This design was run with a modified .lib file in place of the original IHP SG13G2 PDK's. Gate delays, capacitances and power were changed (see the excerpt below), so these are not the results of the original IHP SG13G2. The PDK's .lef, .gds and wire RC files are unchanged.

**src/rtl/lcd_fill_scheduler.sv**
```systemverilog
// Arbitrates up to four frame-fill requesters and sequences the shared LCD colour-fill engine.
// Define LCD_SCHED_RR_EN for round-robin arbitration; otherwise fixed priority, lowest index wins.
module lcd_fill_scheduler #(
    parameter int unsigned NUM_REQ      = 2,
    parameter int unsigned FILL_TIMEOUT = 600000
) (
    input  logic                  clk,
    input  logic                  reset_states,
    input  logic                  init_done,
    input  logic [NUM_REQ-1:0]    req,
    input  logic [16*NUM_REQ-1:0] req_color,
    output logic [NUM_REQ-1:0]    ack,
    output logic                  err,
    output logic                  busy,
    output logic [1:0]            grant_id,
    output logic [15:0]           fill_color,
    output logic                  fill_reset,
    output logic                  fill_enable,
    input  logic                  fill_reset_done,
    input  logic                  fill_done
);
    typedef enum logic [2:0] {S_IDLE, S_RESET, S_WAIT_RST, S_RUN, S_DONE} state_t;

    localparam logic [31:0] TIMER_LAST = 32'(FILL_TIMEOUT - 1);

    state_t             r_state;
    logic [31:0]        r_timer;
    logic               r_abort;
    logic [NUM_REQ-1:0] r_ack;
    logic               r_err;
    logic               r_busy;
    logic [1:0]         r_grant_id;
    logic [15:0]        r_fill_color;
    logic               r_fill_reset;
    logic               r_fill_enable;

    logic               w_any;
    logic [1:0]         w_win;
    logic [15:0]        w_color;
    logic [NUM_REQ-1:0] w_ack_onehot;

`ifdef LCD_SCHED_RR_EN
    localparam logic [1:0] LAST_ID = 2'(NUM_REQ - 1);

    logic [1:0]         r_rr_ptr;
    logic [NUM_REQ-1:0] w_req_rot;
    logic [2:0]         w_sum;

    // Rotating the request vector by the pointer turns the wrapping search into a lowest-bit search.
    assign w_req_rot = NUM_REQ'({req, req} >> r_rr_ptr);

    // NOTE: every signal written here gets a default first, so no path leaves a latch behind.
    always_comb begin
        w_any = 1'b0;
        w_win = 2'd0;
        w_sum = 3'd0;
        for (int i = int'(NUM_REQ) - 1; i >= 0; i--) begin
            if (w_req_rot[i]) begin
                w_any = 1'b1;
                w_sum = {1'b0, r_rr_ptr} + 3'(i);
                if (w_sum >= 3'(NUM_REQ)) begin
                    w_win = 2'(w_sum - 3'(NUM_REQ));
                end else begin
                    w_win = w_sum[1:0];
                end
            end
        end
    end
`else
    always_comb begin
        w_any = 1'b0;
        w_win = 2'd0;
        for (int i = int'(NUM_REQ) - 1; i >= 0; i--) begin
            if (req[i]) begin
                w_any = 1'b1;
                w_win = 2'(i);
            end
        end
    end
`endif

    always_comb begin
        w_color = 16'h0000;
        for (int i = 0; i < int'(NUM_REQ); i++) begin
            if (w_win == 2'(i)) begin
                w_color = req_color[16*i +: 16];
            end
        end
    end

    assign w_ack_onehot = {{(NUM_REQ-1){1'b0}}, 1'b1} << r_grant_id;

    // NOTE: state is updated with non-blocking assignments so every register samples pre-edge values.
    always_ff @(posedge clk) begin
        if (reset_states) begin
            r_state       <= S_IDLE;
            r_timer       <= '0;
            r_abort       <= 1'b0;
            r_ack         <= '0;
            r_err         <= 1'b0;
            r_busy        <= 1'b0;
            r_grant_id    <= 2'd0;
            r_fill_color  <= 16'h0000;
            r_fill_reset  <= 1'b0;
            r_fill_enable <= 1'b0;
`ifdef LCD_SCHED_RR_EN
            r_rr_ptr      <= 2'd0;
`endif
        end else begin
            r_ack <= '0;
            r_err <= 1'b0;
            case (r_state)
                S_IDLE: begin
                    r_busy <= 1'b0;
                    if (init_done && w_any) begin
                        r_grant_id   <= w_win;
                        r_fill_color <= w_color;
                        r_busy       <= 1'b1;
                        r_state      <= S_RESET;
                    end
                end
                S_RESET: begin
                    r_fill_reset  <= 1'b1;
                    r_fill_enable <= 1'b0;
                    r_state       <= S_WAIT_RST;
                end
                S_WAIT_RST: begin
                    r_fill_reset <= 1'b0;
                    if (fill_reset_done) begin
                        r_fill_enable <= 1'b1;
                        r_timer       <= '0;
                        r_state       <= S_RUN;
                    end
                end
                S_RUN: begin
                    r_timer <= r_timer + 32'd1;
                    // A completion in the same cycle as an abort condition still counts as clean.
                    if (fill_done) begin
                        r_abort <= 1'b0;
                        r_state <= S_DONE;
                    end else if (r_timer == TIMER_LAST || !init_done) begin
                        r_abort <= 1'b1;
                        r_state <= S_DONE;
                    end
                end
                S_DONE: begin
                    r_fill_enable <= 1'b0;
                    r_ack         <= w_ack_onehot;
                    r_err         <= r_abort;
`ifdef LCD_SCHED_RR_EN
                    r_rr_ptr      <= (r_grant_id == LAST_ID) ? 2'd0 : r_grant_id + 2'd1;
`endif
                    r_state       <= S_IDLE;
                end
                default: r_state <= S_IDLE;
            endcase
        end
    end

    assign ack         = r_ack;
    assign err         = r_err;
    assign busy        = r_busy;
    assign grant_id    = r_grant_id;
    assign fill_color  = r_fill_color;
    assign fill_reset  = r_fill_reset;
    assign fill_enable = r_fill_enable;
endmodule

```
**config.mk**
```make
export PLATFORM = ihp-sg13g2
export DESIGN_NAME = lcd_fill_scheduler
export DESIGN_NICKNAME = d
export VERILOG_FILES = /design/src/rtl/lcd_fill_scheduler.sv
export SDC_FILE = /design/constraint.sdc
export NUM_CORES = 1
export LEC_CHECK = 0
export ABC_AREA = 1
export BUFFER_PORTS_ARGS = -buffer_cell sg13g2_buf_2
export CAP_MARGIN = 10
export CORE_ASPECT_RATIO = 0.5
export CORE_MARGIN = 22
export CORE_UTILIZATION = 50
export CTS_BUF_LIST = sg13g2_buf_16
export DETAILED_ROUTE_END_ITERATION = 10
export GPL_TIMING_DRIVEN = 0
export LIB_FILES = /design/modified/sg13g2_stdcell_typ_1p20V_25C.lib
export PLACE_DENSITY = 0.8
export SLEW_MARGIN = 15
export SYNTH_ARGS = -nofsm -noshare
export SYNTH_HDL_FRONTEND = slang
export SYNTH_SLANG_ARGS = --single-unit
```
**constraint.sdc**
```tcl
create_clock -name clk -period 1.5 [get_ports clk]
set_clock_uncertainty 0.05 [all_clocks]
set_input_delay 0.3 -clock clk [delete_from_list [all_inputs] [get_ports clk]]
set_output_delay 0.3 -clock clk [all_outputs]
set_load 0.05 [all_outputs]
```
**ihp-sg13g2_excerpts/config.mk**
```make
# Some lines of ihp-sg13g2/config.mk
# The design's config.mk overrides what is set with ?=.
export DONT_USE_CELLS += \
sg13g2_lgcp_1 \
sg13g2_sighold \
sg13g2_slgcp_1 \
sg13g2_dfrbp_2
export IO_PLACER_V ?= Metal2
export IO_PLACER_H ?= Metal3
export MIN_ROUTING_LAYER    ?= Metal2
export MAX_ROUTING_LAYER    ?= Metal5
```
**ihp-sg13g2_excerpts/tech.lef**
```lef
# Some lines of ihp-sg13g2/lef/sg13g2_tech.lef
LAYER Metal2
  TYPE ROUTING ;
  DIRECTION VERTICAL ;
  PITCH 0.48 ;
  WIDTH 0.20 ;
END Metal2
LAYER Metal3
  TYPE ROUTING ;
  DIRECTION HORIZONTAL ;
  PITCH 0.42 ;
  WIDTH 0.20 ;
END Metal3
LAYER Metal4
  TYPE ROUTING ;
  DIRECTION VERTICAL ;
  PITCH 0.48 ;
  WIDTH 0.20 ;
END Metal4
LAYER Metal5
  TYPE ROUTING ;
  DIRECTION HORIZONTAL ;
  PITCH 0.42 ;
  WIDTH 0.20 ;
END Metal5
# Some lines of ihp-sg13g2/lef/sg13g2_stdcell.lef
SITE CoreSite
  CLASS CORE ;
  SIZE 0.48 BY 3.78 ;
END CoreSite
```
**ihp-sg13g2_excerpts/setRC.tcl**
```tcl
# Some lines of ihp-sg13g2/setRC.tcl
# Resistance in kohm and capacitance in pF, per um of wire. Final timing uses extracted values instead.
set_layer_rc -layer Metal2 -resistance 2.53519E-03 -capacitance 1.69121E-04
set_layer_rc -layer Metal3 -resistance 1.54329E-03 -capacitance 1.82832E-04
set_layer_rc -layer Metal4 -resistance 6.31424E-04 -capacitance 1.66454E-04
set_layer_rc -layer Metal5 -resistance 6.84051E-04 -capacitance 8.57431E-05
set_wire_rc -signal -resistance 2.07259E-03 -capacitance 1.73072E-04
set_wire_rc -clock -resistance 2.48603E-03 -capacitance 1.44812E-04
```
**ihp-sg13g2_excerpts/modified/cells.lib**
```liberty
/* modified .lib: these are not the original PDK's values */
/* Excerpt of the modified library that the flow read. It holds, for a selection of cell families,
   the type with the most total area after synthesis (run 1). Some cells of the worst setup path
   after synthesis (run 1) are included. Delay tables are given for some arcs of that path, cut to
   the rows and columns near its slews and loads. The other tables are samples, cut to their first
   index points. Everything else is left out. */
/* /design/modified/sg13g2_stdcell_typ_1p20V_25C.lib (modified) */
library (sg13g2_stdcell_typ_1p20V_25C) {
  delay_model : table_lookup;
  capacitive_load_unit (1,pf);
  leakage_power_unit : "1pW";
  time_unit : "1ns";
  voltage_unit : "1V";
  nom_voltage : 1.2;
  power_lut_template (POWER_7x7ds1) {
    variable_1 : input_transition_time;
    variable_2 : total_output_net_capacitance;
  }
  lu_table_template (TIMING_DELAY_7x7ds1) {
    variable_1 : input_net_transition;
    variable_2 : total_output_net_capacitance;
  }
  power_lut_template (passive_POWER_7x1ds1) {
    variable_1 : input_transition_time;
  }
  cell (sg13g2_a21oi_1) {
    area : 9.072;
    cell_leakage_power : 220.941;
    pin (Y) {
      direction : "output";
      function : "!((A1*A2)+B1)";
      max_capacitance : 0.3;
      timing () {
        related_pin : "A1";
        timing_sense : negative_unate;
        timing_type : combinational;
        cell_rise (TIMING_DELAY_7x7ds1) {
          index_1 ("0.0186, 0.0966, 0.174");
          index_2 ("0.001, 0.0234, 0.039");
          values ( \
            "0.0445647, 0.169768, 0.255299", \
            "0.0690154, 0.200604, 0.286538", \
            "0.0823998, 0.226529, 0.313557" \
          );
        }
      }
      internal_power () {
        related_pin : "B1";
        rise_power (POWER_7x7ds1) {
          index_1 ("0.0186, 0.0966, 0.174");
          index_2 ("0.001, 0.0234");
          values ( \
            "0.00255754, 0.00306783", \
            "0.00248975, 0.00278401", \
            "0.00266538, 0.00269671" \
          );
        }
      }
    }
    pin (A1) {
      direction : "input";
      capacitance : 0.00250155;
    }
    pin (A2) {
      direction : "input";
      capacitance : 0.00253108;
    }
    pin (B1) {
      direction : "input";
      capacitance : 0.00238898;
    }
  }
  cell (sg13g2_and4_1) {
    area : 14.5152;
    cell_leakage_power : 253.688;
    pin (X) {
      direction : "output";
      function : "(A*B*C*D)";
      max_capacitance : 0.3;
      timing () {
        related_pin : "A";
        timing_sense : positive_unate;
        timing_type : combinational;
        cell_rise (TIMING_DELAY_7x7ds1) {
          index_1 ("0.0186, 0.0966");
          index_2 ("0.001, 0.0234, 0.039");
          values ( \
            "0.0978534, 0.169119, 0.208307", \
            "0.12372, 0.195575, 0.234694" \
          );
        }
      }
    }
    pin (A) {
      direction : "input";
      capacitance : 0.00213279;
    }
    pin (B) {
      direction : "input";
      capacitance : 0.00224621;
    }
    pin (C) {
      direction : "input";
      capacitance : 0.00224207;
    }
    pin (D) {
      direction : "input";
      capacitance : 0.00224924;
    }
  }
  cell (sg13g2_buf_1) {
    area : 7.2576;
    cell_leakage_power : 223.944;
    pin (X) {
      direction : "output";
      function : "A";
      max_capacitance : 0.3;
      timing () {
        related_pin : "A";
        timing_sense : positive_unate;
        timing_type : combinational;
        cell_rise (TIMING_DELAY_7x7ds1) {
          index_1 ("0.0186, 0.0966");
          index_2 ("0.001, 0.0234");
          values ( \
            "0.0477129, 0.110702", \
            "0.0796553, 0.143259" \
          );
        }
      }
    }
    pin (A) {
      direction : "input";
      capacitance : 0.00208232;
    }
  }
  cell (sg13g2_dfrbpq_1) {
    area : 48.9888;
    cell_leakage_power : 724.933;
    pin (Q) {
      direction : "output";
      function : "IQ";
      max_capacitance : 0.3;
      timing () {
        related_pin : "CLK";
        timing_sense : non_unate;
        timing_type : rising_edge;
        cell_rise (TIMING_DELAY_7x7ds1) {
          index_1 ("0.0186, 0.0966, 0.174");
          index_2 ("0.001, 0.0234");
          values ( \
            "0.171943, 0.243712", \
            "0.213271, 0.285672", \
            "0.241507, 0.313775" \
          );
        }
      }
    }
    pin (CLK) {
      direction : "input";
      capacitance : 0.00246502;
      internal_power () {
        rise_power (passive_POWER_7x1ds1) {
          index_1 ("0.0186, 0.0966");
          values ( \
            "0.0210994, 0.0203616" \
          );
        }
      }
    }
    pin (D) {
      direction : "input";
      capacitance : 0.00126346;
    }
    pin (RESET_B) {
      direction : "input";
      capacitance : 0.00452713;
    }
    ff (IQ,IQN) {
      clear : "RESET_B'";
      clocked_on : "CLK";
      next_state : "D";
    }
  }
  cell (sg13g2_inv_1) {
    area : 5.4432;
    cell_leakage_power : 74.3438;
    pin (Y) {
      direction : "output";
      function : "!(A)";
      max_capacitance : 0.3;
      timing () {
        related_pin : "A";
        timing_sense : negative_unate;
        timing_type : combinational;
        cell_rise (TIMING_DELAY_7x7ds1) {
          index_1 ("0.0186, 0.0966, 0.174");
          index_2 ("0.001, 0.0234, 0.039");
          values ( \
            "0.0154235, 0.0636727, 0.0961028", \
            "0.0298751, 0.0955342, 0.129256", \
            "0.0370945, 0.120773, 0.158428" \
          );
        }
      }
    }
    pin (A) {
      direction : "input";
      capacitance : 0.00194987;
    }
  }
  cell (sg13g2_nand2_1) {
    area : 7.2576;
    cell_leakage_power : 142.992;
    pin (Y) {
      direction : "output";
      function : "!(A*B)";
      max_capacitance : 0.3;
      timing () {
        related_pin : "A";
        timing_sense : negative_unate;
        timing_type : combinational;
        cell_rise (TIMING_DELAY_7x7ds1) {
          index_1 ("0.0186, 0.0966");
          index_2 ("0.001, 0.0234, 0.039");
          values ( \
            "0.0147667, 0.0564592, 0.0845624", \
            "0.0284086, 0.0841834, 0.113289" \
          );
        }
      }
    }
    pin (A) {
      direction : "input";
      capacitance : 0.00265506;
    }
    pin (B) {
      direction : "input";
      capacitance : 0.00273987;
    }
  }
  cell (sg13g2_nand2_2) {
    area : 10.8864;
    pin (Y) {
      direction : "output";
      function : "!(A*B)";
      max_capacitance : 0.6;
      timing () {
        related_pin : "A";
        timing_sense : negative_unate;
        timing_type : combinational;
        cell_fall (TIMING_DELAY_7x7ds1) {
          index_1 ("0.0186, 0.0966");
          index_2 ("0.001, 0.0468, 0.078");
          values ( \
            "0.0180433, 0.0835165, 0.12674", \
            "0.0316317, 0.110425, 0.154174" \
          );
        }
      }
    }
    pin (A) {
      direction : "input";
      capacitance : 0.00514429;
    }
    pin (B) {
      direction : "input";
      capacitance : 0.00525608;
    }
  }
  cell (sg13g2_nand3_1) {
    area : 9.072;
    pin (Y) {
      direction : "output";
      function : "!(A*B*C)";
      max_capacitance : 0.3;
      timing () {
        related_pin : "A";
        timing_sense : negative_unate;
        timing_type : combinational;
        cell_fall (TIMING_DELAY_7x7ds1) {
          index_1 ("0.0186, 0.0966, 0.174");
          index_2 ("0.001, 0.0234");
          values ( \
            "0.0285542, 0.117158", \
            "0.0451234, 0.141103", \
            "0.0556616, 0.164014" \
          );
        }
      }
      timing () {
        related_pin : "B";
        timing_sense : negative_unate;
        timing_type : combinational;
        cell_fall (TIMING_DELAY_7x7ds1) {
          index_1 ("0.0186, 0.0966");
          index_2 ("0.001, 0.0234, 0.039");
          values ( \
            "0.0346546, 0.122618, 0.183069", \
            "0.0515456, 0.144992, 0.205748" \
          );
        }
      }
    }
    pin (A) {
      direction : "input";
      capacitance : 0.00264939;
    }
    pin (B) {
      direction : "input";
      capacitance : 0.00276873;
    }
    pin (C) {
      direction : "input";
      capacitance : 0.00274084;
    }
  }
  cell (sg13g2_nor2_1) {
    area : 7.2576;
    cell_leakage_power : 104.484;
    pin (Y) {
      direction : "output";
      function : "!(A+B)";
      max_capacitance : 0.3;
      internal_power () {
        related_pin : "B";
        rise_power (POWER_7x7ds1) {
          index_1 ("0.0186, 0.0966");
          index_2 ("0.001, 0.0234, 0.039");
          values ( \
            "0.00249055, 0.00295639, 0.00295918", \
            "0.00239755, 0.00267397, 0.00271358" \
          );
        }
      }
    }
    pin (A) {
      direction : "input";
      capacitance : 0.00246295;
    }
    pin (B) {
      direction : "input";
      capacitance : 0.00236444;
    }
  }
  cell (sg13g2_nor2_2) {
    area : 10.8864;
    pin (Y) {
      direction : "output";
      function : "!(A+B)";
      max_capacitance : 0.3;
      timing () {
        related_pin : "B";
        timing_sense : negative_unate;
        timing_type : combinational;
        cell_rise (TIMING_DELAY_7x7ds1) {
          index_1 ("0.0186, 0.0966, 0.174");
          index_2 ("0.001, 0.0234");
          values ( \
            "0.0205002, 0.0655494", \
            "0.034046, 0.0879397", \
            "0.0410164, 0.106665" \
          );
        }
      }
    }
    pin (A) {
      direction : "input";
      capacitance : 0.00470069;
    }
    pin (B) {
      direction : "input";
      capacitance : 0.0045395;
    }
  }
  cell (sg13g2_o21ai_1) {
    area : 9.072;
    cell_leakage_power : 208.956;
    pin (Y) {
      direction : "output";
      function : "!((A1+A2)*B1)";
      max_capacitance : 0.3;
      timing () {
        related_pin : "A1";
        timing_sense : negative_unate;
        timing_type : combinational;
        cell_rise (TIMING_DELAY_7x7ds1) {
          index_1 ("0.0186, 0.0966");
          index_2 ("0.001, 0.0234");
          values ( \
            "0.0441154, 0.147594", \
            "0.0629299, 0.168981" \
          );
        }
      }
    }
    pin (A1) {
      direction : "input";
      capacitance : 0.00330412;
    }
    pin (A2) {
      direction : "input";
      capacitance : 0.00327379;
    }
    pin (B1) {
      direction : "input";
      capacitance : 0.00314544;
    }
  }
  cell (sg13g2_or4_1) {
    area : 14.5152;
    cell_leakage_power : 245.736;
    pin (X) {
      direction : "output";
      function : "(A+B+C+D)";
      max_capacitance : 0.3;
      timing () {
        related_pin : "A";
        timing_sense : positive_unate;
        timing_type : combinational;
        cell_rise (TIMING_DELAY_7x7ds1) {
          index_1 ("0.0186, 0.0966, 0.174");
          index_2 ("0.001, 0.0234");
          values ( \
            "0.0412055, 0.0836865", \
            "0.0674843, 0.109872", \
            "0.0856434, 0.128784" \
          );
        }
      }
    }
    pin (A) {
      direction : "input";
      capacitance : 0.00219967;
    }
    pin (B) {
      direction : "input";
      capacitance : 0.00212258;
    }
    pin (C) {
      direction : "input";
      capacitance : 0.00209473;
    }
    pin (D) {
      direction : "input";
      capacitance : 0.00202495;
    }
  }
  cell (sg13g2_tiehi) {
    area : 7.2576;
    cell_leakage_power : 61.5501;
    pin (L_HI) {
      direction : "output";
      function : "1";
    }
  }
}
```
# results with the modified .lib
Yosys cells after proc, flatten, opt, wreduce, memory -nomap -nowiden
Index checks and enable logic that the tools add are counted.

Register bits: 60. Input port bits: 39. Word-level logic and storage cells: 57.

Add/subtract/negate cells: 1. Equality and inequality tests: 9. Shift operators: 1. Mux-type cells: 19. Bitwise operators: 1. Reductions and logical operators: 16.

Operators with widths (number): case mux 32 bit (2 select lines) (1); adder 32 x 1 -> 32 bit (second input constant) (1); == test 32 x 20 -> 1 bit (second input constant) (1); two-way mux 16 bit (2); two-way mux 32 bit (1); two-way mux 3 bit (4); case mux 3 bit (4 select lines) (1); AND reduction 2 bit (4); nonzero test 2 bit (4); two-way mux 1 bit (7); == test 3 x 2 -> 1 bit (second input constant) (2); inequality test 2 bit (second input constant) (2); case mux 1 bit (2 select lines) (2); OR reduction 2 bit (2); == test 3 x 1 -> 1 bit (second input constant) (1); == test 3 bit (second input constant) (1); logical NOT 3 bit (1); inequality test 3 bit (second input constant) (1); AND reduction 3 bit (1); == test 2 x 1 -> 1 bit (second input constant) (1); logical NOT 2 bit (1); two-way mux 2 bit (1); left shift 1 x 2 -> 2 bit (first input constant) (1); logical AND 1 bit (1); other kinds (3) (3).

Logic depth before layout (Yosys ltp)
Gate-level depths: netlist (run 1).

Depth after elaboration: 5. Mapped depth: 15. Mapped depth without buffers: 15.

Least setup slack after synthesis (run 1)
No wires, ideal clock.

Path kind: flip-flop to flip-flop. Start: register r_timer[0]. End: register r_timer[31]. Arrival: 933 ps. Slack: 391 ps. Cell stages (with the launch flop): 14. Path through: dfrbpq_1 -> nand3_1 -> nor2_2 -> nand3_1 -> nor3_2 -> nand4_1 -> nor3_2 -> nand4_1 -> nor2_2 -> nand2_2 -> nor3_2 -> nand2_1 -> nand2_1 -> nor2b_2.

Longest elaborated chain between the ends: 2.

RTL lines: start, declared (line 27) `logic [31:0] r_timer;`; start signal, assigned (line 136) `r_timer <= r_timer + 32'd1;`; adder 32 x 1 -> 32 bit (line 136); case mux 32 bit (2 select lines) (line 112) `case (r_state)`.

No other way between the ends. A chain may end at the register's enable or synchronous reset.

Final worst setup path (run 1)
Start: register r_timer[0]. End: register r_timer[28].

The elaborated chain is that of the path after synthesis.

The excerpt's cells in the synthesized netlist (run 1)
Instances and area: dfrbpq_1 (number 59, area 2890.3 um^2); a21oi_1 (number 46, area 417.3 um^2); nor2_1 (number 43, area 312.1 um^2); nand2_1 (number 37, area 268.5 um^2); o21ai_1 (number 29, area 263.1 um^2); inv_1 (number 37, area 201.4 um^2); nand3_1 (number 14, area 127.0 um^2); buf_1 (number 16, area 116.1 um^2); nor2_2 (number 3, area 32.7 um^2); nand2_2 (number 2, area 21.8 um^2); and4_1 (number 1, area 14.5 um^2); or4_1 (number 1, area 14.5 um^2); tiehi (number 1, area 7.3 um^2); types not in the excerpt (14) (number 86, area 876.1 um^2); all cells (number 375, area 5562.7 um^2).

Worst setup path after synthesis (run 1), arc by arc
No wires, ideal clock.

Path kind: flip-flop to flip-flop. Clock arrival at the launching flip-flop: 0.0000 ns.

Arc by arc: dfrbpq_1 (arc CLK -> Q, transitions rise -> rise, slew at the input 0.0000 ns, load capacitance 0.0106 pF, arc delay 0.1929 ns, output arrival 0.1929 ns); nand3_1 (arc A -> Y, transitions rise -> fall, slew at the input 0.0595 ns, load capacitance 0.0096 pF, arc delay 0.0728 ns, output arrival 0.2657 ns); nor2_2 (arc A -> Y, transitions fall -> rise, slew at the input 0.0697 ns, load capacitance 0.0080 pF, arc delay 0.0509 ns, output arrival 0.3166 ns); nand3_1 (arc B -> Y, transitions rise -> fall, slew at the input 0.0376 ns, load capacitance 0.0062 pF, arc delay 0.0594 ns, output arrival 0.3760 ns); nor3_2 (arc C -> Y, transitions fall -> rise, slew at the input 0.0518 ns, load capacitance 0.0027 pF, arc delay 0.0421 ns, output arrival 0.4182 ns); nand4_1 (arc A -> Y, transitions rise -> fall, slew at the input 0.0388 ns, load capacitance 0.0068 pF, arc delay 0.0721 ns, output arrival 0.4903 ns); nor3_2 (arc C -> Y, transitions fall -> rise, slew at the input 0.0744 ns, load capacitance 0.0160 pF, arc delay 0.0872 ns, output arrival 0.5774 ns); nand4_1 (arc A -> Y, transitions rise -> fall, slew at the input 0.0928 ns, load capacitance 0.0112 pF, arc delay 0.1085 ns, output arrival 0.6860 ns); nor2_2 (arc B -> Y, transitions fall -> rise, slew at the input 0.1064 ns, load capacitance 0.0102 pF, arc delay 0.0576 ns, output arrival 0.7436 ns); nand2_2 (arc A -> Y, transitions rise -> fall, slew at the input 0.0486 ns, load capacitance 0.0093 pF, arc delay 0.0360 ns, output arrival 0.7797 ns); nor3_2 (arc C -> Y, transitions fall -> rise, slew at the input 0.0292 ns, load capacitance 0.0078 pF, arc delay 0.0530 ns, output arrival 0.8327 ns); nand2_1 (arc A -> Y, transitions rise -> fall, slew at the input 0.0568 ns, load capacitance 0.0026 pF, arc delay 0.0317 ns, output arrival 0.8644 ns); nand2_1 (arc A -> Y, transitions fall -> rise, slew at the input 0.0227 ns, load capacitance 0.0022 pF, arc delay 0.0178 ns, output arrival 0.8822 ns); nor2b_2 (arc B_N -> Y, transitions rise -> rise, slew at the input 0.0141 ns, load capacitance 0.0012 pF, arc delay 0.0509 ns, output arrival 0.9330 ns).

Arrival: 0.9330 ns. Required time: 1.3240 ns. Slack: 0.3909 ns.

# results with the modified .lib
==> results of run 1 <==
-- how the worst min path moves through the flow --
stage / slack [ns] / from / end / depth (start not counted)
after floorplan: 0.19 / r_abort$_SDFFE_PP0P_ / err$_SDFF_PP0_ / 2
after global placement: 0.20 / r_abort$_SDFFE_PP0P_ / err$_SDFF_PP0_ / 2
after detailed placement: 0.20 / r_abort$_SDFFE_PP0P_ / err$_SDFF_PP0_ / 2
after CTS: 0.21 / r_abort$_SDFFE_PP0P_ / err$_SDFF_PP0_ / 2
after global routing: 0.22 / r_abort$_SDFFE_PP0P_ / err$_SDFF_PP0_ / 2
final: 0.21 / r_abort$_SDFFE_PP0P_ / err$_SDFF_PP0_ / 2
-- sequential cells by signal (all words and copies together), names as in the netlist --
signal	flops
ack	2
fill_reset	1
r_timer	32
err	1
r_state	3
fill_enable	1
busy	1
fill_color	16
grant_id	1
r_abort	1
-- per-layer routing --
layer | wire length, µm | vias up
Metal1 | - | 1553
Metal2 | 5830 | 1286
Metal3 | 5330 | 49
Metal4 | 265 | 0
Metal5 | 0 | -
-- worst max-delay path, cell delays in order, from the launching register on --
cell and delay (ns):
dfrbpq_1 0.22, nand3_1 0.09, nor2_2 0.07, nand3_1 0.07, nor3_2 0.05, nand4_1 0.10
nor3_2 0.12, nand4_1 0.14, nor3_1 0.11, nand2_1 0.06, nand2_1 0.02, nor2b_1 0.06
nor2b_1 0.02, nor2b_2 0.02
-- cell families after synthesis --
family,after synthesis,synth area share (%)
simple gates,174,27.2
compound gates,87,14.8
flops,59,52.0
buf+inv,53,5.71
other cells,2,0.261
-- stage by stage --
step | total power, W | std cells | util (%) | area [µm²] | hold WS, ns
floorplan | 0.00487 | 433 | - | 5980 | 0.193
global placement | 0.00509 | 494 | 61.2 | 6540 | 0.198
detailed placement | 0.00513 | 508 | 62.1 | 6640 | 0.203
CTS | 0.00790 | 530 | 69.6 | 7440 | 0.211
global route | 0.00803 | 530 | 69.6 | 7440 | 0.224
finish | 0.00788 | 530 | 69.6 | 7440 | 0.212
-- layout make-up --
class / count / share of cell area, %
tie: 60 / 5.86
clock buffer: 17 / 10.4
inverter: 37 / 2.71
sequential: 59 / 38.9
timing repair buffer: 75 / 8.81
multi-input combinational: 261 / 31.5
buffer: 16 / 1.56
clock inverter: 5 / 0.366
-- placed cells by master, fill, tap and decap left out, drive strengths merged --
master,count
buf,108
a21oi,46
nand3,14
nand2,39
nand3b,2
or4,1
and4,1
a221oi,3
and2,1
tielo,1
nor3,24
o21ai,29
tiehi,59
inv,42
a22oi,7
nand4,5
and3,1
nor2b,34
nor4,5
dfrbpq,59
a21o,2
nand2b,1
nor2,46
-- power groups by stage --
| stage | logic, W | clock network (W) | registers, W |
|---|---|---|---|
| 6_report | 0.000684 | 0.00277 | 0.00443 |
| 5_1_grt | 0.000745 | 0.00285 | 0.00443 |
| 4_1_cts | 0.000682 | 0.00279 | 0.00443 |
| 3_5_place_dp | 0.000677 | 0 | 0.00445 |
| 3_3_place_gp | 0.000645 | 0 | 0.00445 |
| 2_1_floorplan | 0.000278 | 0 | 0.00459 |
==> results.txt, run 1 <==
Status - finished with violations
Clock transition at path regs - 0.02 ns
Pins over their fanout limit - 1
Clock Latency Late Sink - 0.19 ns
Synth cell types - 27
Well-Tap Cells - 0
Vias in the first global route - 2888
Initial Utilization - 52.1%
Synth warnings - 1
P_int - 0.00686 W
Crit Path Max Fanout - 6
# DRC - 0
Failing checks - fanout limit
Worst Hold Class - register to register
CTS H-tree depth - 4
Setup bufs post-CTS - 0
#FFs+latches synth - 59
CTS sink cnt - 59
Net Switching - 0.00102 W
GRT overflow - 0
Post-cts sizing count - 0
Placement Setup Slack - 0.168 ns
N_diodes - 0
Peak Freq - 749 MHz
Worst setup EP type - register
CTS tree - done
Initial antenna violation count - 0
Seq pwr share - 56.2%
Initial drt markers - 166
Flop2flop setup slack - 0.17 ns
Aggregate global-route resource usage - 6.97%
Row count - 19
WP data required - 1.51 ns
RR Startpoint - r_timer[0]$_SDFFE_PP0P_
Post-DP HPWL - 8.83 mm
Global placer's final weighted congestion - 0.588
Routed vias - 2888
Final critical-path share of the clock period - 89.0%
Chip height - 119 µm
Register area share after synthesis - 52.0%
Gate power share - 8.7%
Metal4 Usage GRT - 0%
Area delta synth->final - 33.7%
Shortest period the worst path allows - 1.33 ns
Max Slew Vio Count - 0
Filler Cell Count - 520
Crit Path Category - register to register
Mapped Area - 0.00556 mm²
Multi-input logic area - 0.00234 mm²
Mean Syn Cell Area - 14.8 µm²
Grt Metal3 use - 11.6%
Top post-synthesis cells by area - dfrbpq_1, a21oi_1, nor2_1, nor2b_1, nand2_1
Top_reg_cell synth - dfrbpq_1
Commonest cells in the netlist - dfrbpq_1, a21oi_1, nor2_1
Area leader, netlist - dfrbpq_1
Fin Setup TNS - 0 ns
Die area - 0.0229 mm²
DRT Pass-1 Iters - 4
Reg area - 0.00289 mm²
Critical Path AT - 1.35 ns
Max-slew headroom - 92.6%
Worst-Margin Slew - 0.186 ns
Gr busiest metal - Metal2
Synth top area share - 52.0%
IO buf count - 61
Wire per inst - 21.5 µm
R2R Path End - r_timer[28]$_SDFFE_PP0P_
Core Area - 0.0107 mm²
Max_cap viols - 0
Critical Path Source - r_timer[0]$_SDFFE_PP0P_
First-pass GRT wire length - 18.0 mm
# hold bufs at CTS - 0
Switching Fraction - 12.9%
Crit path capture - r_timer[28]$_SDFFE_PP0P_
Clk pwr share - 35.2%
VDD IR-drop max - 7090 µV
Top-count cell post-synth - dfrbpq_1
Worst r2r path cells - 13
Clk buf depth - 2
PD cells - 1060 mW/mm²
Chip width - 193 µm
Final hold violations - 0
Critical path launch point type - register
Fin nets - 566
Post-Synthesis Cells - 375
Antenna Nets Post-Route - 0
Static Leak - 326 nW
Total Wirelength - 11.4 mm
Layout cell share with drive strength beyond 1 - 16.8%
Final setup margin - 0.165 ns
Metal2 Use GR - 16.8%
Setup-failing EPs final - 0
RSZ-0062 raised after global routing - false
CTS root buf - buf_16
Ports - 63
Largest net degree at the start of global routing - 17
Vias/cell - 5.45
CTS Buf Count - 17
Note: power is estimated with default switching activity, not from simulation.
==> run 2: changes to the inputs <==
ABC_AREA = 0   (was 1)
CORE_UTILIZATION = 23   (was 50)
PLACE_DENSITY = 0.45   (was 0.8)
# results with the modified .lib
==> run 2 against run 1 <==
The run still ends with fanout limit unresolved. Die area increased by 85%. Synthesized cell count down 1.9%. Highest routed layer unchanged. Largest cell class unchanged. Utilization is 38 points lower. Setup slack lost 0.037 ns. Wire length is 12% higher. Sequential cell count did not move. Critical endpoint is now fill_color[6]$_SDFFE_PP0P_. Hold slack better by 0.021 ns.
==> results.txt, run 2 <==
Status - finished with violations
Failing checks - fanout limit
Row count - 29
DRT Pass-1 Iters - 4
CP Cell Sequence - buf_2 > buf_1 > or2_1 > buf_1 > or3_1 > buf_2 > buf_2 > buf_1 > buf_1 > nor2_1 > nor3_1
Largest family of logic cells by synthesized area - simple AND/OR/NAND/NOR gates
Largest net degree at the start of global routing - 17
Clock transition at path regs - 0.02 ns
Commonest cells in the netlist - nor2_1, dfrbpq_1, nor3_1
Synth cell types - 34
Gate power share - 5.3%
Routed vias - 2909
Synth top area share - 49.1%
Largest register FFs - 32
CTS root buf - buf_16
Tot Pwr - 0.00743 W
Fin nets - 562
# hold bufs at CTS - 0
# DRC - 0
Crit Path Max Fanout - 8
Critical Path AT - 1.38 ns
Seq pwr share - 57.0%
Die area - 0.0424 mm²
Fin Setup TNS - 0 ns
Peak Freq - 729 MHz
Total Wirelength - 12.8 mm
Clk buf depth - 2
Net Switching - 0.000808 W
Mapped Area - 0.00588 mm²
Largest register by flop count - r_timer
Chip width - 270 µm
CTS sink cnt - 59
Top post-synthesis cells by area - dfrbpq_1, nor2_1, mux2_1, nor3_1, nand3_1
Most used cell along the critical path - buf_1
Initial drt markers - 98
Grt Metal3 use - 7.06%
Final hold violations - 0
Vias/cell - 5.53
First-pass GRT wire length - 19.9 mm
Antenna Nets Post-Route - 0
Core Area - 0.0248 mm²
Chip height - 157 µm
Vias in the first global route - 3057
Aggregate global-route resource usage - 4.20%
Crit Path Category - register to register
RSZ-0062 raised after global routing - false
Most common cell after layout, fill and taps aside - buf_2
CP Buf/Inv Count - 7
Gr busiest metal - Metal2
Static Leak - 1240 nW
Setup-failing EPs final - 0
Simple-Gate Fraction of Synth Area - 29.6%
Mean Syn Cell Area - 16.0 µm²
CTS H-tree depth - 4
Worst setup EP type - register
Pins over their fanout limit - 1
IO buf count - 61
Ports - 63
Most frequent cells in the layout - buf_2, nor2_1, dfrbpq_1, tiehi, buf_1
P_int - 0.00662 W
CTS tree - done
Max-slew headroom - 88.2%
Register area share after synthesis - 49.1%
#FFs+latches synth - 59
Area delta synth->final - 32.3%
Worst Hold Class - register to register
Compound-gate portion of the synthesized area - 8.51%
Area leader, netlist - dfrbpq_1
Multiplexer share of the synthesized area - 5.86%
Wire per inst - 24.3 µm
PD cells - 955 mW/mm²
Clk pwr share - 37.7%
Worst-Margin Slew - 0.295 ns
Global placer's final weighted congestion - 0.534
GRT overflow - 0
CP max stage cell - dfrbpq_1
Cell Area, Placed - 0.00697 mm²
Synth warnings - 1
Max Slew Vio Count - 0
Post-Synthesis Cells - 368
Well-Tap Cells - 0
Final critical-path share of the clock period - 91.5%
Top-count cell post-synth - nor2_1
Metal2 Use GR - 10.1%
Critical path launch point type - register
Cell family with most CP delay - buffers and inverters
Metal4 Usage GRT - 0%
Design area - 0.00779 mm²
Post-DP HPWL - 9.95 mm
VDD IR-drop max - 13200 µV
Initial antenna violation count - 0
Shortest period the worst path allows - 1.37 ns
Top_reg_cell synth - dfrbpq_1
N_diodes - 0
Clock Latency Late Sink - 0.20 ns
CP max stage delay - 0.18 ns
Max_cap viols - 0
Area share of xor/xnor cells in the synthesized design - 2.96%
Switching Fraction - 10.9%
CTS Buf Count - 17
Layout cell share with drive strength beyond 1 - 17.9%
WP data required - 1.51 ns
Initial Utilization - 23.7%
==> run 2: final timing paths <==
kind	from	endpoint	slack, ns	cells past startpoint
max	r_state[1]$_SDFFE_PP0P_	fill_color[6]$_SDFFE_PP0P_	0.13	11
min	fill_color[15]$_SDFFE_PP0P_	fill_color[15]$_SDFFE_PP0P_	0.23	2
max reg2reg	r_state[1]$_SDFFE_PP0P_	fill_color[6]$_SDFFE_PP0P_	0.13	11
min reg2reg	fill_color[15]$_SDFFE_PP0P_	fill_color[15]$_SDFFE_PP0P_	0.23	2
==> run 2: cells by family (layout without fill, tap and decap cells) <==
logic type             after synthesis  in the layout
flip-flops                          59             59
other                                2             60
AO/OA/AOI/OAI                       52             52
buffers and inverters               28            128
XOR/XNOR                            12             12
multiplexers                        19             19
AND/OR/NAND/NOR                    196            196
==> run 2: area by class of cell <==
class,instances,area [µm²]
Fill cell,1644,17000
Buffer,20,172
Clock buffer,17,771
Timing Repair Buffer,78,682
Tie cell,60,435
Inverter,8,43.5
Multi-Input combinational cell,279,2760
Clock inverter,5,27.2
Sequential cell,59,2890
==> run 2: power groups by stage <==
stage	combinational, W	sequential [W]	clock (W)
3_3_place_gp	0.000384	0.00427	0
5_1_grt	0.000434	0.00424	0.00290
6_report	0.000394	0.00424	0.00280
2_1_floorplan	0.000168	0.00434	0
3_5_place_dp	0.000396	0.00427	0
4_1_cts	0.000397	0.00424	0.00284
==> run 2: layer usage <==
layer   wire length, µm  up-vias
Metal1                -     1579
Metal2             6910     1304
Metal3             5790       26
Metal4               99        0
Metal5                0        -
==> run 2: worst reg2reg max path, stage by stage (launching register included) <==
cell and delay [ns]:
dfrbpq_1 0.18, buf_2 0.07, buf_1 0.14, or2_1 0.07, buf_1 0.12, or3_1 0.06, buf_2 0.07, buf_2 0.13
buf_1 0.10, buf_1 0.15, nor2_1 0.05, nor3_1 0.05
==> run 2: through the flow <==
stage / hold WS [ns] / setup slack [ns] / utilization [%] / instances
final: 0.233 / 0.128 / 31.4 / 526
after global routing: 0.244 / 0.0192 / 31.4 / 526
after CTS: 0.229 / 0.0337 / 31.4 / 525
after detailed placement: 0.226 / -0.0572 / 28.1 / 503
after global placement: 0.225 / 0.210 / 27.7 / 487
after floorplan: 0.201 / 0.491 / - / 426
==> run 2: timing repair <==
item | CTS | global route
pin swaps | 0 | 0
gates resized for setup | 1 | 2
endpoints found under the setup margin | 5 | 18
gates cloned | 0 | 0
setup buffers | 0 | 1
==> run 3: changes to the inputs <==
GPL_TIMING_DRIVEN = 1   (was 0)
HOLD_SLACK_MARGIN = 0.15   (was unset)
# results with the modified .lib
==> run 3 against run 2 <==
The run still ends with fanout limit unresolved. Sequential cell count unchanged. Utilization decreased by 0.56 points. Design area decreased by 1.8%. Total power decreased by 0.19%. Via count decreased by 3.4%. Clock-buffer cell count unchanged. Critical path type unchanged. Critical endpoint is now r_timer[23]$_SDFFE_PP0P_. Largest cell class unchanged. Largest power group unchanged.
==> results.txt, run 3 (synthesis gave the netlist of run 2 again) <==
Largest register FFs - 32
Max-slew headroom - 87.7%
Placement Setup Slack - 0.239 ns
Total Wirelength - 12.0 mm
Min Hold Slack - 0.227 ns
Layout cell share with drive strength beyond 1 - 16.8%
Final setup margin - 0.236 ns
Largest register by flop count - r_timer
Well-Tap Cells - 0
Core Util, Final - 30.9%
Initial antenna violation count - 0
Crit Path Max Fanout - 8
Worst setup EP type - register
Clock Latency Late Sink - 0.20 ns
Setup bufs post-CTS - 0
Die area - 0.0424 mm²
Worst r2r path cells - 6
Chip width - 270 µm
Critical path launch point type - register
Wire per inst - 23.4 µm
Fin Setup TNS - 0 ns
Final hold violations - 0
Design area - 0.00765 mm²
Most used cell along the critical path - nand4_1
Antenna Nets Post-Route - 0
Worst Hold Class - input pin to register
GRT overflow - 0
Largest net degree at the start of global routing - 17
Flop2flop setup slack - 0.24 ns
DRT Pass-1 Iters - 4
Most frequent cells in the layout - buf_2, nor2_1, dfrbpq_1, tiehi, nor3_1
Pins over their fanout limit - 1
CP max stage delay - 0.25 ns
Failing checks - fanout limit
RSZ-0062 raised after global routing - false
Core Area - 0.0248 mm²
WP data required - 1.52 ns
# hold bufs at CTS - 0
Initial drt markers - 108
Routed vias - 2811
CP Cell Sequence - nand4_1 > nor4_2 > buf_1 > nand4_1 > mux2_1 > a21o_1
Most common cell after layout, fill and taps aside - buf_2
R2R Path End - r_timer[23]$_SDFFE_PP0P_
Hold_sp - fill_done
Shortest period the worst path allows - 1.26 ns
Global placer's final weighted congestion - 0.535
Chip height - 157 µm
PD cells - 970 mW/mm²
RR Startpoint - r_timer[1]$_SDFFE_PP0P_
First-pass GRT wire length - 18.9 mm
Vias/cell - 5.50
Ports - 63
# DRC - 0
Hold Path Sink - r_abort$_SDFFE_PP0P_
Crit Path Category - register to register
N_diodes - 0
CTS tree - done
Row count - 29
Max_cap viols - 0
CP Buf/Inv Count - 1
Post-cts sizing count - 0
VDD IR-drop max - 5370 µV
Area delta synth->final - 30.0%
Clock transition at path regs - 0.02 ns
Initial Utilization - 23.7%
IO buf count - 61
Cell family with most CP delay - simple AND/OR/NAND/NOR gates
Fin nets - 547
Status - finished with violations
Setup-failing EPs final - 0
CP max stage cell - nor4_2
Hold Path Stages - 4
Aggregate global-route resource usage - 3.97%
CTS H-tree depth - 4
Critical Path AT - 1.28 ns
CTS Buf Count - 17
Vias in the first global route - 3033
Peak Freq - 791 MHz
Final critical-path share of the clock period - 84.3%
Worst-Margin Slew - 0.308 ns
Static Leak - 1240 nW
Cell Area, Placed - 0.00685 mm²
CTS root buf - buf_16
CTS sink cnt - 59
Post-DP HPWL - 9.29 mm
Max Slew Vio Count - 0
Clk buf depth - 2
==> run 3: metrics by stage <==
stage / cells / total power, W
global route: 511 / 0.00756
finish: 511 / 0.00742
global placement: 489 / 0.00465
CTS: 511 / 0.00746
detailed placement: 489 / 0.00465
floorplan: 426 / 0.00451
==> run 3: how the worst max path moves through the flow <==
stage,start,endpoint,slack [ns],cells after the start
3_3_place_gp,r_timer[1]$_SDFFE_PP0P_,r_timer[23]$_SDFFE_PP0P_,0.29,6
6_report,r_timer[1]$_SDFFE_PP0P_,r_timer[23]$_SDFFE_PP0P_,0.24,6
5_1_grt,r_timer[1]$_SDFFE_PP0P_,r_timer[23]$_SDFFE_PP0P_,0.16,6
2_1_floorplan,req[1],fill_color[3]$_SDFFE_PP0P_,0.49,6
3_5_place_dp,r_timer[6]$_SDFFE_PP0P_,r_timer[23]$_SDFFE_PP0P_,0.24,6
4_1_cts,r_timer[4]$_SDFFE_PP0P_,r_timer[23]$_SDFFE_PP0P_,0.23,6
==> run 3: final cells by class <==
class                           instances  area (µm²)
Inverter                                8        43.5
Clock buffer                           17         771
Tie cell                               60         435
Fill cell                            1653       17100
Multi-Input combinational cell        279        2760
Sequential cell                        59        2890
Clock inverter                          5        27.2
Timing Repair Buffer                   83         717
==> run 3: routing by layer <==
layer	wire length, µm	up-vias	GRT usage (%)
Metal1	-	1548	-
Metal2	6200	1251	9.19
Metal3	5730	12	6.96
Metal4	39	0	0
Metal5	0	-	0
==> run 3: power breakdown <==
part / switching (W) / internal (W)
Clock: 0.000572 / 0.00223
Combinational: 0.000210 / 0.000160
Sequential: 0.0000234 / 0.00422
==> run 3: worst register-to-register path, stage delays in order (launching register included) <==
cell      delay, ns
dfrbpq_1       0.22
nand4_1        0.19
nor4_2         0.25
buf_1          0.15
nand4_1        0.08
mux2_1         0.10
a21o_1         0.09
